### src/rtl/uart_frame_parser.sv
// Deframer for SOF/LEN/payload/CHK packets arriving as byte strobes; releases only
// checksum-clean payloads downstream and keeps saturating frame/drop statistics.
module uart_frame_parser #(
  parameter logic [7:0] SOF_BYTE       = 8'hA5,
  parameter int         MAX_LEN        = 64,
  parameter int         TIMEOUT_CYCLES = 50_000,
  parameter int         CNT_WIDTH      = 16
) (
  input  logic                 clk,
  input  logic                 rst,
  input  logic [7:0]           rx_data,
  input  logic                 rx_valid,
  output logic [7:0]           out_data,
  output logic                 out_valid,
  input  logic                 out_ready,
  output logic                 out_last,
  output logic                 busy,
  output logic [2:0]           state_dbg,
  output logic [CNT_WIDTH-1:0] frame_ok_count,
  output logic [CNT_WIDTH-1:0] frame_err_count,
  output logic [CNT_WIDTH-1:0] drop_count
);

  localparam int IDX_W  = $clog2(MAX_LEN + 1);
  localparam int ADDR_W = (MAX_LEN > 1) ? $clog2(MAX_LEN) : 1;
  localparam int TMO_W  = (TIMEOUT_CYCLES > 1) ? $clog2(TIMEOUT_CYCLES) : 1;

  localparam logic [TMO_W-1:0] TMO_LAST  = TMO_W'(TIMEOUT_CYCLES - 1);
  localparam logic [8:0]       MAX_LEN_9 = 9'(MAX_LEN);

  typedef enum logic [2:0] {
    IDLE    = 3'd0,
    GET_LEN = 3'd1,
    GET_PAY = 3'd2,
    GET_CHK = 3'd3,
    DRAIN   = 3'd4
  } state_t;

  state_t state, next_state;

  logic [8:0]       len;
  logic [7:0]       xor_acc;
  logic [IDX_W-1:0] wr_idx;
  logic [IDX_W-1:0] rd_idx;
  logic [TMO_W-1:0] tmo_cnt;
  logic [7:0]       store [MAX_LEN];

  logic             timed;
  logic             timeout_hit;
  logic [8:0]       len_in;
  logic             len_bad;
  logic             pay_last;
  logic             chk_ok;
  logic             xfer;
  logic             err_evt;
  logic             ok_evt;
  logic             drop_evt;
  logic [IDX_W-1:0] rd_next;
  logic             rd_next_last;

  function automatic logic [CNT_WIDTH-1:0] sat_inc(input logic [CNT_WIDTH-1:0] c);
    return (c == '1) ? c : c + CNT_WIDTH'(1);
  endfunction

  assign timed        = (state == GET_LEN) || (state == GET_PAY) || (state == GET_CHK);
  assign timeout_hit  = timed && !rx_valid && (tmo_cnt == TMO_LAST);
  assign len_in       = {1'b0, rx_data};
  assign len_bad      = (len_in == 9'd0) || (len_in > MAX_LEN_9);
  assign pay_last     = (9'(wr_idx) == len - 9'd1);
  assign xfer         = out_valid && out_ready;
  assign rd_next      = rd_idx + IDX_W'(1);
  assign rd_next_last = (9'(rd_next) == len - 9'd1);

  assign busy      = (state != IDLE);
  assign state_dbg = state;

  // NOTE: sequential state uses non-blocking (<=) so every register samples
  // pre-edge values; blocking (=) here would create order-dependent races.
  always_ff @(posedge clk or posedge rst) begin
    if (rst) state <= IDLE;
    else     state <= next_state;
  end

  // NOTE: every output of this block gets a default first, so no path can
  // leave a signal unassigned and infer a latch.
  always_comb begin
    next_state = state;
    err_evt    = 1'b0;
    ok_evt     = 1'b0;
    drop_evt   = 1'b0;
    chk_ok     = 1'b0;
    unique case (state)
      IDLE: begin
        if (rx_valid && rx_data == SOF_BYTE) next_state = GET_LEN;
      end
      GET_LEN: begin
        if (timeout_hit) begin
          err_evt    = 1'b1;
          next_state = IDLE;
        end else if (rx_valid) begin
          if (len_bad) begin
            err_evt    = 1'b1;
            next_state = IDLE;
          end else begin
            next_state = GET_PAY;
          end
        end
      end
      GET_PAY: begin
        if (timeout_hit) begin
          err_evt    = 1'b1;
          next_state = IDLE;
        end else if (rx_valid && pay_last) begin
          next_state = GET_CHK;
        end
      end
      GET_CHK: begin
        if (timeout_hit) begin
          err_evt    = 1'b1;
          next_state = IDLE;
        end else if (rx_valid) begin
          if (rx_data == xor_acc) begin
            chk_ok     = 1'b1;
            next_state = DRAIN;
          end else begin
            err_evt    = 1'b1;
            next_state = IDLE;
          end
        end
      end
      DRAIN: begin
        drop_evt = rx_valid;
        if (xfer && out_last) begin
          ok_evt     = 1'b1;
          next_state = IDLE;
        end
      end
      default: next_state = IDLE;
    endcase
  end

  // Capture datapath and registered output stage.
  always_ff @(posedge clk or posedge rst) begin
    if (rst) begin
      len             <= '0;
      xor_acc         <= '0;
      wr_idx          <= '0;
      rd_idx          <= '0;
      tmo_cnt         <= '0;
      out_valid       <= 1'b0;
      out_data        <= '0;
      out_last        <= 1'b0;
      frame_ok_count  <= '0;
      frame_err_count <= '0;
      drop_count      <= '0;
    end else begin
      if (!timed || rx_valid || timeout_hit) tmo_cnt <= '0;
      else                                   tmo_cnt <= tmo_cnt + TMO_W'(1);

      unique case (state)
        GET_LEN: begin
          if (rx_valid) begin
            len     <= len_in;
            xor_acc <= rx_data;
            wr_idx  <= '0;
          end
        end
        GET_PAY: begin
          if (rx_valid) begin
            xor_acc <= xor_acc ^ rx_data;
            wr_idx  <= wr_idx + IDX_W'(1);
          end
        end
        GET_CHK: begin
          if (chk_ok) begin
            out_valid <= 1'b1;
            out_data  <= store[0];
            out_last  <= (len == 9'd1);
            rd_idx    <= '0;
          end
        end
        DRAIN: begin
          if (xfer) begin
            if (out_last) begin
              out_valid <= 1'b0;
              out_last  <= 1'b0;
            end else begin
              rd_idx   <= rd_next;
              out_data <= store[rd_next[ADDR_W-1:0]];
              out_last <= rd_next_last;
            end
          end
        end
        default: ;
      endcase

      if (ok_evt)   frame_ok_count  <= sat_inc(frame_ok_count);
      if (err_evt)  frame_err_count <= sat_inc(frame_err_count);
      if (drop_evt) drop_count      <= sat_inc(drop_count);
    end
  end

  // NOTE: the payload store is deliberately not reset; it is always written
  // before it is read, and leaving it out of reset keeps it plain registers/RAM.
  always_ff @(posedge clk) begin
    if (state == GET_PAY && rx_valid) store[wr_idx[ADDR_W-1:0]] <= rx_data;
  end

endmodule

### config.mk
export PLATFORM = ihp-sg13g2
export DESIGN_NAME = uart_frame_parser
export DESIGN_NICKNAME = d
export VERILOG_FILES = /design/src/rtl/uart_frame_parser.sv
export SDC_FILE = /design/constraint.sdc
export NUM_CORES = 1
export LEC_CHECK = 0
export BUFFER_PORTS_ARGS = -buffer_cell sg13g2_buf_2
export CORE_MARGIN = 20
export CORE_UTILIZATION = 25
export DETAILED_ROUTE_END_ITERATION = 8
export PLACE_DENSITY = 0.48
export SLEW_MARGIN = 20
export SYNTH_ARGS = -nofsm -noshare
export SYNTH_HDL_FRONTEND = slang
export SYNTH_SLANG_ARGS = --single-unit
### constraint.sdc
create_clock -name clk -period 5.7 [get_ports clk]
set_clock_uncertainty 0.15 [all_clocks]
set_input_delay 0 -clock clk [delete_from_list [all_inputs] [get_ports clk]]
set_output_delay 0 -clock clk [all_outputs]
set_load 0.05 [all_outputs]
Word-level counts from Yosys, hierarchy flattened
Memories as Yosys holds them, arrays and structs flattened.
Cells that the tools add are included.
{"block": "op_classes", "n_eq_ne": 24, "reduce_logical": 28, "bitwise_logic": 4, "add_sub_neg": 7, "order_cmp": 1, "muxes": 51}
{"op": "$add 16x1->16 const B", "count": 4}
{"op": "$eq 16x16->1 const B", "count": 4}
{"op": "$mux 8", "count": 5}
{"op": "$mux 7", "count": 5}
{"op": "$pmux 8 s2", "count": 2}
{"op": "$pmux 7 s2", "count": 2}
{"op": "$mux 3", "count": 9}
{"op": "$mux 1", "count": 22}
{"op": "$eq 7x9->1", "count": 2}
{"op": "$mux 16", "count": 1}
{"op": "$ne 2x2->1 const B", "count": 8}
{"op": "$pmux 3 s5", "count": 1}
{"op": "$add 7x1->7 const B", "count": 2}
{"op": "$logic_not 9->1", "count": 1}
{"op": "$ne 3x3->1 const B", "count": 3}
{"op": "$sub 8x1->9 const B", "count": 1}
{"op": "$eq 8x1->1 const B", "count": 1}
{"op": "$eq 8x8->1", "count": 1}
{"op": "$eq 8x8->1 const B", "count": 1}
{"op": "$gt 8x7->1 const B", "count": 1}
{"op": "$reduce_and 2->1", "count": 4}
{"op": "$reduce_and 4->1", "count": 2}
{"op": "$xor 8x8->8", "count": 1}
{"op": "$logic_and 1x1->1", "count": 7}
{"op": "other kinds (14)", "count": 25}
{"block": "word_totals", "ramBits": 512, "memories": 1, "ff_bits": 107, "inputBits": 12, "word_cells": 128, "out_inout_bits": 62}
{"memory": "store", "depth": 64, "word_bits": 8, "rd": 2, "rd_ports_with_merged_regs": 0, "write_ports": 1, "line_no": "46", "text": "logic [7:0] store [MAX_LEN];"}

Longest topological paths before layout
Gate-level depths: netlist of the first run.
{"block": "depth", "ltp_word": 9, "mapped_depth": 12, "mapped_depth_nobuf": 6}

Worst setup path after synthesis of the first run
No wires, ideal clock.
{"block": "synth_path", "path_type": "flip-flop to flip-flop", "startpoint": "reg state[2], in the netlist state_dbg[2]", "endpoint": "mem store[52][0]", "path_buffers": 6, "setup_ns": 0.122, "t_arrival_ns": 1.461, "t_required_ns": 5.428, "slack_ns": 3.966, "path_stages_with_launch": 13, "cell_sequence": "dfrbpq_1 buf_8 nand2b_2 buf_8 nor2_2 buf_8 nand2_2 buf_8 nor4_2 buf_8 nor2b_2 buf_8 mux2_1"}
{"block": "synth_via", "elab_chain_len": 4}
{"element": "start, declared", "line_no": "39", "text": "state_t state, next_state;"}
{"element": "start signal, assigned", "line_no": "81", "text": "else state <= next_state;"}
{"element": "$eq 3x2->1", "line_no": "206", "text": "if (state == GET_PAY && rx_valid) store[wr_idx[ADDR_W-1:0]] <= rx_data;"}
{"element": "$logic_and 1x1->1", "line_no": "206"}
{"element": "$mux 1", "line_no": "206"}
{"element": "$mux 1 (not written as such)", "line_no": "206"}
{"element": "end, declared", "line_no": "46"}
Every way passes these cells.

Worst setup path in the final report of the first run
{"block": "layout_path", "startpoint": "reg rd_idx[2]", "endpoint": "reg out_data[2]"}
{"block": "layout_via", "elab_chain_len": 5}
{"element": "start, declared", "line_no": "44", "text": "logic [IDX_W-1:0] rd_idx;"}
{"element": "start signal, assigned", "line_no": "188", "text": "rd_idx <= rd_next;"}
{"element": "$add 7x1->7", "line_no": "71", "text": "assign rd_next = rd_idx + IDX_W'(1);"}
{"element": "$mem_v2 64x8"}
{"element": "$mux 8", "line_no": "184", "text": "if (out_last) begin"}
{"element": "$mux 8", "line_no": "183", "text": "if (xfer) begin"}
{"element": "$pmux 8 s2", "line_no": "160", "text": "unique case (state)"}
{"element": "end signal, assigned", "line_no": "177", "text": "out_data <= store[0];"}
{"element": "end signal, assigned", "line_no": "189", "text": "out_data <= store[rd_next[ADDR_W-1:0]];"}
{"element": "end, declared", "line_no": "13", "text": "output logic [7:0] out_data,"}
Every way passes these cells. The select of a mux whose other input is x is not followed.
A chain may end at the register's enable or synchronous reset.

==> results.yml, run 1 <==
run_status:
  outcome: "finished, violations left"
  violations: "max-fanout violations"
setup_path:
  max_stage_delay_ns: 0.63
  cpMaxStageDelayCell: "xnor2_1"
  cp.required_ns: 5.76
  worstPathArrival_ns: 3.08
  worst-setup-path-type: "reg -> reg"
  reg2reg_setup_slack_ns: 2.68
  crit_chain: "buf_1 > buf_1 > inv_2 > xnor2_1 > buf_1 > mux2_1 > a221oi_1 > a22oi_1 > a22oi_1"
  crit_path_end_kind: "flop"
  crit_fanout: 8
  startpoint_type: "flop"
  cp_common_cell: "buf_1"
clocking:
  path_clk_slew_ns: 0.03
  clockBufferDepth: 3
  cts_tree: "done"
  postCtsResizedCells: 0
  clock_latency_ns: 0.35
  h-tree-depth: 4
  post-cts-setup-buffers: 0
  clkSinkCount: 619
  cts_made_buffers: 95
  root_buffer: "buf_16"
timing:
  relSlewSlack_pct: 48.55
  maxSlewViolCount: 0
  period_needed_ns: 3.016
  worst_pin_slew_ns: 1.290
  fin_crit_sh_pct: 52.91
  finalHoldViolCount: 0
  fin_setup_tns_ns: 0
  layout_setup_ws_ns: 2.684
  whs_ns: 0.1232
  max_freq_mhz: 331.6
  drv_fanout: 1
  rsz0062_at_grt: "no"
  final-setup-viol-count: 0
logic_synthesis:
  synth_warnings: 1
  ys_seq_area_share_pct: 52.93
  avgSynthCellArea_um2: 22.27
  synth_area_um2: 57300
  synthFlopType: "dfrbpq_1"
  ys_ff_latch: 619
  synthDistinctLibCells: 41
  netlist_instances: 2573
global_route:
  groute.usage.overall_pct: 5.870
  grt_overflow: 0
  grt_pass1_wl_um: 177600
  grt_pass1_vias: 21564
  grt_max_degree: 17
  antenna_found_initial: 0
finish:
  diodes: 0
  fin_nets: 3186
  multiInputGateArea_um2: 22470
  drive_gt1_share_pct: 7.465
  fillCellCount: 14782
  seq_area_um2: 30320
  syn2layout_area_growth_pct: 11.72
floorplan:
  ios: 74
  fp.dieH_um: 518.7
  num_rows: 125
  start_util_pct: 25.34
  tap_cells: 0
  coreArea_um2: 226100
  dieWidth_um: 518.7
  die_area_um2: 269100
routing:
  post_drt_wl_per_cell_um: 38.98
  wl_um: 123800
  dr.pass1.iters: 5
  vias: 19806
  drc: 0
  drt_iter0_markers: 808
  ant_nets: 0
  viasPerCell: 6.238
placed_design:
  portBuffers: 73
  dp_slack_ns: 2.636
  routabilityCongestion: 0.4879
  hpwl_um: 92280
pwr:
  power_leakage_nw: 10480
  vdd_ir_drop_max_v: 0.002329
  powerDensity_nw_per_um2: 174.4
run:
  maxCapViolCount: 0
hold_path:
  hold_class: "in -> async"
==> routing by layer <==
metal | vias to the layer above | track usage [%] | wire length [um]
Metal1 | 10326 | - | -
Metal2 | 9207 | 12.98 | 60690
Metal3 | 269 | 10.56 | 60830
Metal4 | 4 | 0.1297 | 2244
Metal5 | - | 0 | 9
==> critical path: cells and delay by family, from the launching register on <==
kind,cells,cell delay [ns]
buffers and inverters,4,0.94
XOR/XNOR,1,0.63
AO/OA/AOI/OAI,3,0.62
flip-flops,1,0.27
multiplexers,1,0.25
==> worst paths after layout <==
| kind | to | from | cells past startpoint |
|---|---|---|---|
| worst min register to register | frame_err_count[4] | frame_err_count[4] | 1 |
| min in group clk | frame_err_count[4] | frame_err_count[4] | 1 |
| worst max-delay path | out_data[2] | rd_idx[2] | 9 |
| max in group asynchronous | out_data[1] | rst | 6 |
| worst min-delay path | frame_ok_count[9] | rst | 3 |
| worst max register to register | out_data[2] | rd_idx[2] | 9 |
==> what timing repair did <==
action,4_1_cts,5_1_grt
endpoints found under the setup margin,0,0
hold endpoints to repair,132,0
hold buffers,15,0
==> cells in the mapped netlist (34+ instances only) <==
library cell  number  area [um2]
mux2_1           630       11430
dfrbpq_1         619       30320
buf_1            102       740.3
buf_4             92        1335
nand2_1           89       645.9
o21ai_1           84       762.0
buf_2             81       734.8
inv_1             81       440.9
a22oi_1           75       813.6
a21oi_1           66       598.8
a221oi_1          63       914.5
nand3_1           55       499.0
nor2_1            50       362.9
buf_8             47        1109
xnor2_1           47       682.2
mux4_1            45        1715
a21o_1            44       558.8
xor2_1            36       522.5
nand3b_1          34       431.8
==> placed cells by master, fill, tap and decap left out, drive strengths merged <==
cell	count
mux4	45
tiehi	512
nand2b	22
a21o	44
xnor2	47
inv	87
and3	11
or2	6
nor4	15
nor2	56
a21oi	75
nor2b	37
mux2	630
nand4	29
and2	27
or4	4
o21ai	84
nor3	28
and4	14
nand2	104
dfrbpq	619
dlygate4sd3	15
a221oi	63
xor2	36
buf	400
nand3b	34
a22oi	75
nand3	55
or3	1
==> logic make-up (layout without fill, tap and decap cells) <==
logic type      after synthesis  after routing  synth area share [%]
buf+inv                     411            502                 7.844
compound gates              341            341                 6.594
xor+xnor                     83             83                 2.103
other cells                   1            512               0.01267
flops                       619            619                 52.93
simple gates                443            443                 7.578
mux                         675            675                 22.94
==> power breakdown <==
group,internal (mW),switching [mW],total (mW)
Combinational,0.350,0.512,0.862
Sequential,6.28,0.167,6.45
Clock,2.50,1.35,3.85
Total,9.13,2.03,11.2
==> layout make-up <==
cell class                 instances  share of cell area, %
sequential                       619                  47.37
clock buffer                      98                  6.944
multi-input combinational       1542                  35.11
inverter                          87                 0.7568
timing repair buffer             317                  4.014
tie                              512                  5.805
==> sequential cells by signal, summed over array words and instances, names as in the netlist <==
| register | flops |
|---|---|
| store | 512 |
| drop_count | 16 |
| frame_err_count | 16 |
| frame_ok_count | 16 |
| tmo_cnt | 16 |
| len | 8 |
| out_data | 8 |
| xor_acc | 8 |
| rd_idx | 7 |
| wr_idx | 7 |
| state_dbg | 3 |
| out_last | 1 |
| out_valid | 1 |
==> stage by stage <==
step / util, % / std cells / power, mW / instance area [um2]
detailed placement: 26.23 / 3062 / 7.334 / 59320
finish: 28.31 / 3175 / 11.16 / 64010
CTS: 28.31 / 3175 / 11.20 / 64010
global route: 28.31 / 3175 / 11.48 / 64010
global placement: 26.23 / 3062 / 7.333 / 59320
floorplan: - / 3084 / 7.124 / 61010
Note: power is estimated with default switching activity, not from simulation.
==> inputs of run 2 (changes only) <==
--- a/config.mk
+++ b/config.mk
@@ -5,6 +5,7 @@
 export SDC_FILE = /design/constraint.sdc
 export NUM_CORES = 1
 export LEC_CHECK = 0
+export ABC_AREA = 1
 export BUFFER_PORTS_ARGS = -buffer_cell sg13g2_buf_2
 export CORE_MARGIN = 20
 export CORE_UTILIZATION = 25
==> constraint.sdc (replaced) <==
create_clock -name clk -period 3.1 [get_ports clk]
set_clock_uncertainty 0.15 [all_clocks]
set_input_delay 0 -clock clk [delete_from_list [all_inputs] [get_ports clk]]
set_output_delay 0 -clock clk [all_outputs]
set_load 0.05 [all_outputs]
==> run 2 against run 1 <==
  * The flow still finishes with violations (max-fanout violations)
  * Combinational power increased to 3.8 times the previous value
  * Global-route usage increased by 0.25 points
  * Die area decreased by 7.1%
  * Largest power group unchanged
  * Sequential power increased by 81%
  * Utilization increased by 1.4 points
  * Power increased by 97%
  * Sequential share of layout area increased by 1.7 points
  * Area after synthesis decreased by 7.7%
  * First-iteration DRC count increased by 15%
  * Via count increased by 18%
  * Design area decreased by 3.4%
  * Critical path type unchanged
==> results.yml, run 2 <==
floorplan:
  coreArea_um2: 208400
  ios: 74
  tap_cells: 0
  die_area_um2: 249900
  dieWidth_um: 499.9
  start_util_pct: 25.38
  num_rows: 120
  fp.dieH_um: 499.9
logic_synthesis:
  synth.most_common_cell: "nand2_1"
  avgSynthCellArea_um2: 16.60
  synth_xor_xnor_area_share_pct: 1.565
  yosys.area_share.simple_pct: 19.04
  synth_warnings: 1
  ys_ff_latch: 619
  synthDistinctLibCells: 30
  synth_top_area_share_pct: 57.35
  ys_seq_area_share_pct: 57.35
  synth_comb_area_leader: "simple AND/OR/NAND/NOR gates"
  synth_compound_area_share_pct: 15.19
  synthFlopType: "dfrbpq_1"
  synth_commonest_cells: "nand2_1, dfrbpq_1, o21ai_1"
  yosysTopAreaCell: "dfrbpq_1"
  synthMuxAreaShare_pct: 0.03431
  netlist_instances: 3186
  synth_area_um2: 52880
  yosys-top-cells-area: "dfrbpq_1, nand2_1, o21ai_1"
hold_path:
  hold_class: "in -> reg"
pwr:
  clkPwrFrac_pct: 32.2
  internal_power_mw: 16.92
  comb_power_share_pct: 14.8
  power_mw: 22.00
  switching_share_pct: 23.04
  power_switching_mw: 5.069
  vdd_ir_drop_max_v: 0.008585
  powerDensity_nw_per_um2: 355.9
  pwr-share-seq_pct: 53.0
  power_leakage_nw: 9407
run_status:
  outcome: "finished, violations left"
  violations: "max-fanout violations"
finish:
  drive_gt1_share_pct: 6.130
  final_cell_mix: "nand2_1, dfrbpq_1, o21ai_1"
  fin_util_pct: 29.66
  syn2layout_area_growth_pct: 16.87
  fin_nets: 3959
  final_common_cell: "nand2_1"
  diodes: 0
  largest_reg_flops: 512
clocking:
  cts_tree: "done"
  clkSinkCount: 619
  root_buffer: "buf_16"
  cts_made_buffers: 95
  clock_latency_ns: 0.35
  h-tree-depth: 4
  clockBufferDepth: 3
  path_clk_slew_ns: 0.03
global_route:
  grt_overflow: 0
  groute.usage.overall_pct: 6.120
  grt_pass1_wl_um: 178300
  grt_max_degree: 17
  antenna_found_initial: 0
  grt_pass1_vias: 24466
setup_path:
  crit_path_end_kind: "flop"
  worstPathArrival_ns: 2.55
  crit_fanout: 8
  cp.required_ns: 3.18
  startpoint_type: "flop"
  worst-setup-path-type: "reg -> reg"
routing:
  wl_metal3_um: 60590
  dr.pass1.iters: 4
  drt_iter0_markers: 926
  drc: 0
  vias: 23455
  wl_um: 119700
  wl_metal4_um: 1663
  ant_nets: 0
  viasPerCell: 5.941
  post_drt_wl_per_cell_um: 30.31
  highest_layer: "Metal5"
  wirelength_metal2_um: 57350
timing:
  worst_pin_slew_ns: 0.5656
  period_needed_ns: 2.467
  relSlewSlack_pct: 77.44
  rsz0062_at_grt: "no"
  maxSlewViolCount: 0
  max_freq_mhz: 405.3
  fin_setup_tns_ns: 0
  final-setup-viol-count: 0
  finalHoldViolCount: 0
  layout_setup_ws_ns: 0.6326
  fin_crit_sh_pct: 79.59
  drv_fanout: 1
placed_design:
  routabilityCongestion: 0.4717
  dp_slack_ns: 0.5346
  portBuffers: 73
  hpwl_um: 91470
run:
  maxCapViolCount: 0
-- run 2: power groups by stage --
stage / Combinational, mW / Sequential [mW] / Clock (mW)
final: 3.25 / 11.7 / 7.08
after floorplan: 1.80 / 11.8 / 0
after CTS: 3.27 / 11.7 / 7.16
after detailed placement: 3.25 / 11.8 / 0
after global placement: 3.25 / 11.8 / 0
after global routing: 3.62 / 11.7 / 7.45
-- run 2: worst max-delay path, stage by stage (launching register included) --
cell      delay, ns
dfrbpq_1       0.22
inv_1          0.07
nor2_1         0.31
buf_8          0.18
buf_2          0.12
buf_2          0.16
buf_1          0.18
buf_1          0.21
a22oi_1        0.13
nand3_1        0.07
nand3_1        0.16
nand3_1        0.11
nand3_1        0.13
nor2b_1        0.11
nor2_1         0.04
-- run 2: path summary, 6_finish.rpt --
path,slack (ns),startpoint,cells after the start,to
worst max register to register,0.63,rd_idx[1],14,out_data[2]
worst min-delay path,0.12,rx_data[5],4,len[5]
max in group asynchronous,1.84,rst,6,tmo_cnt[7]
worst min register to register,0.12,tmo_cnt[0],1,tmo_cnt[0]
min in group asynchronous,0.21,rst,3,drop_count[15]
worst max-delay path,0.63,rd_idx[1],14,out_data[2]
-- run 2: layout make-up --
| type | count | area, um2 |
|---|---|---|
| multi-input combinational | 2150 | 18950 |
| fill | 13900 | 146600 |
| clock buffer | 98 | 4445 |
| inverter | 78 | 424.6 |
| tie | 512 | 3716 |
| sequential | 619 | 30320 |
| timing repair buffer | 491 | 3945 |
-- run 2: cells by family (layout without fill, tap and decap cells) --
family	Yosys count	after routing
and+or+nand+nor	1256	1256
xor gates and xnor gates	57	57
other	1	512
DFF	619	619
muxes	1	1
buffers and inverters	416	667
AOI/OAI and AO/OA	836	836
-- run 2: routing by layer --
| metal | track usage [%] | up-vias |
|---|---|---|
| Metal1 | - | 12369 |
| Metal2 | 13.21 | 10816 |
| Metal3 | 11.38 | 264 |
| Metal4 | 0.01319 | 6 |
| Metal5 | 0 | - |
-- run 2: per-stage QoR --
stage	instance area, um2	hold slack (ns)	instances
floorplan	56590	-0.05061	3697
global placement	57120	0.07186	3835
detailed placement	57120	0.06248	3835
CTS	61810	0.04735	3948
global route	61810	0.06671	3948
finish	61810	0.1178	3948
-- run 2: timing repair --
| item | in CTS | in global routing |
|---|---|---|
| setup buffers | 0 | 0 |
| hold buffers | 15 | 0 |
| endpoints found under the hold margin | 66 | 0 |
| endpoints found under the setup margin | 0 | 0 |
| resized for setup | 0 | 0 |
==> inputs of run 3 (changes only) <==
--- a/config.mk
+++ b/config.mk
@@ -5,12 +5,12 @@
 export SDC_FILE = /design/constraint.sdc
 export NUM_CORES = 1
 export LEC_CHECK = 0
-export ABC_AREA = 1
+export ABC_AREA = 0
 export BUFFER_PORTS_ARGS = -buffer_cell sg13g2_buf_2
 export CORE_MARGIN = 20
 export CORE_UTILIZATION = 25
 export DETAILED_ROUTE_END_ITERATION = 8
-export PLACE_DENSITY = 0.48
+export PLACE_DENSITY = 0.5
 export SLEW_MARGIN = 20
 export SYNTH_ARGS = -nofsm -noshare
 export SYNTH_HDL_FRONTEND = slang
==> constraint.sdc (replaced) <==
create_clock -name clk -period 2.2 [get_ports clk]
set_clock_uncertainty 0.15 [all_clocks]
set_input_delay 0 -clock clk [delete_from_list [all_inputs] [get_ports clk]]
set_output_delay 0 -clock clk [all_outputs]
set_load 0.05 [all_outputs]
==> run 3 against run 2 <==
  * The flow still finishes with violations (max-fanout violations)
  * First-iteration DRC count decreased by 1.9%
  * Largest power group unchanged
  * Design area increased by 5.2%
  * Critical path depth decreased by 7
  * Combinational power decreased by 30%
  * Die area increased by 7.7%
==> results.yml, run 3 (synthesized netlist as in run 1, its figures left out) <==
timing:
  final-setup-viol-count: 0
  relSlewSlack_pct: 74.19
  period_needed_ns: 2.100
  maxSlewViolCount: 0
  max_freq_mhz: 476.3
  fin_setup_tns_ns: 0
  fin_crit_sh_pct: 95.43
  worst_pin_slew_ns: 0.6471
  finalHoldViolCount: 0
  drv_fanout: 1
  rsz0062_at_grt: "no"
  layout_setup_ws_ns: 0.1004
global_route:
  grt_max_degree: 17
  grt_overflow: 0
  antenna_found_initial: 2
  grt_pass1_vias: 22020
  groute.usage.overall_pct: 5.953
  grt_pass1_wl_um: 180600
clocking:
  h-tree-depth: 4
  cts_made_buffers: 95
  root_buffer: "buf_16"
  cts_tree: "done"
  clockBufferDepth: 3
  clkSinkCount: 619
  path_clk_slew_ns: 0.03
  clock_latency_ns: 0.35
finish:
  syn2layout_area_growth_pct: 13.47
  largest_reg_flops: 512
  seq_area_um2: 30330
  drive_gt1_share_pct: 8.991
  design_area_um2: 65020
  instances_no_fill: 3281
  diodes: 0
  final_common_cell: "mux2_1"
  multiInputGateArea_um2: 22480
  fillCellCount: 14743
  final_cell_mix: "mux2_1, dfrbpq_1, tiehi"
  fin_nets: 3292
floorplan:
  fp.dieH_um: 518.7
  num_rows: 125
  ios: 74
  die_area_um2: 269100
  start_util_pct: 25.34
  coreArea_um2: 226100
  dieWidth_um: 518.7
  tap_cells: 0
pwr:
  internal_power_mw: 23.67
  comb_power_share_pct: 7.8
  powerDensity_nw_per_um2: 444.7
  power_leakage_nw: 10430
  vdd_ir_drop_max_v: 0.01771
  switching_share_pct: 18.11
  clkPwrFrac_pct: 34.4
  pwr-share-seq_pct: 57.8
  power_switching_mw: 5.236
setup_path:
  rr_startpoint: "state_dbg[1]"
  cpMaxStageDelayCell: "dlygate4sd3_1"
  crit_fanout: 8
  worstPathArrival_ns: 2.19
  reg2reg_setup_slack_ns: 0.10
  crit_chain: "buf_2 > nor2_2 > nand2_2 > o21ai_1 > dlygate4sd3_1 > o21ai_1 > dlygate4sd3_1"
  startpoint_type: "flop"
  ff2ff_path_depth: 7
  cp.required_ns: 2.29
  cpLargestDelayFamily: "buffers and inverters"
  worstSetupStartpoint: "state_dbg[1]"
  crit_path_end_kind: "flop"
  crit_cells: 7
  worst-setup-path-type: "reg -> reg"
  worst-path-buf-inv: 3
  max_stage_delay_ns: 0.45
hold_path:
  worstHoldStart: "frame_err_count[4]"
  whs_path_depth: 1
  hold_class: "reg -> reg"
placed_design:
  portBuffers: 73
  hpwl_um: 94840
  dp_slack_ns: 0.07666
  routabilityCongestion: 0.5048
  post_dp_cell_area_um2: 60290
  dp.cells: 3165
routing:
  post_drt_wl_per_cell_um: 38.24
  wl_um: 125500
  ant_nets: 0
  drc: 0
  viasPerCell: 6.245
  dr.pass1.iters: 5
  drt_iter0_markers: 908
  vias: 20490
run:
  maxCapViolCount: 0
run_status:
  outcome: "finished, violations left"
  violations: "max-fanout violations"
-- run 3: cell types whose count changed in the layout (fill, tap and decap cells not counted), sizes merged, moves of 17 or more --
cell / change
and2: +22
nand2b: +17
a21o: +43
mux4: +45
a22oi: -174
nand3b: +31
a221oi: +63
buf: -68
nor2: -37
nand2: -647
nand3: -256
mux2: +629
o21ai: -466
a21oi: +39
-- run 3: final timing paths --
kind                                      end
max                              state_dbg[2]
min                        frame_err_count[4]
max reg2reg                      state_dbg[2]
min reg2reg                frame_err_count[4]
max in group asynchronous         out_data[4]
min in group asynchronous          xor_acc[0]
-- run 3: timing repair --
item,4_1_cts,5_1_grt
endpoints found under the setup margin,0,5
hold buffers,15,0
endpoints found under the hold margin,100,0
setup buffers,0,3
gates resized for setup,0,7
-- run 3: layout make-up --
cell class	instances	area share, %
Clock buffer	98	6.837
Inverter	87	0.7451
Multi-Input combinational cell	1542	34.57
Sequential cell	619	46.64
Tie cell	512	5.715
Timing Repair Buffer	423	5.492
-- run 3: routing by layer --
layer | vias to the layer above | track usage, % | wire [um]
Metal4 | 13 | 0.09310 | 2587
Metal3 | 284 | 10.46 | 60500
Metal1 | 10532 | - | -
Metal2 | 9661 | 13.51 | 62310
Metal5 | - | 0 | 78
-- run 3: per-stage QoR --
stage               hold slack (ns)  power (mW)  util (%)
finish                       0.1309       28.91     28.75
global route                0.04299       29.76     28.75
CTS                         0.05698       29.04     28.74
detailed placement          0.07402       19.04     26.66
global placement            0.06326       19.04     26.66
floorplan                   0.04822       18.46         -
-- run 3: power groups by stage --
stage	Sequential, mW	Clock [mW]	Combinational [mW]
floorplan	16.7	0	1.76
global placement	16.8	0	2.20
detailed placement	16.8	0	2.21
CTS	16.7	10.1	2.26
global route	16.8	10.5	2.48
finish	16.7	9.94	2.26
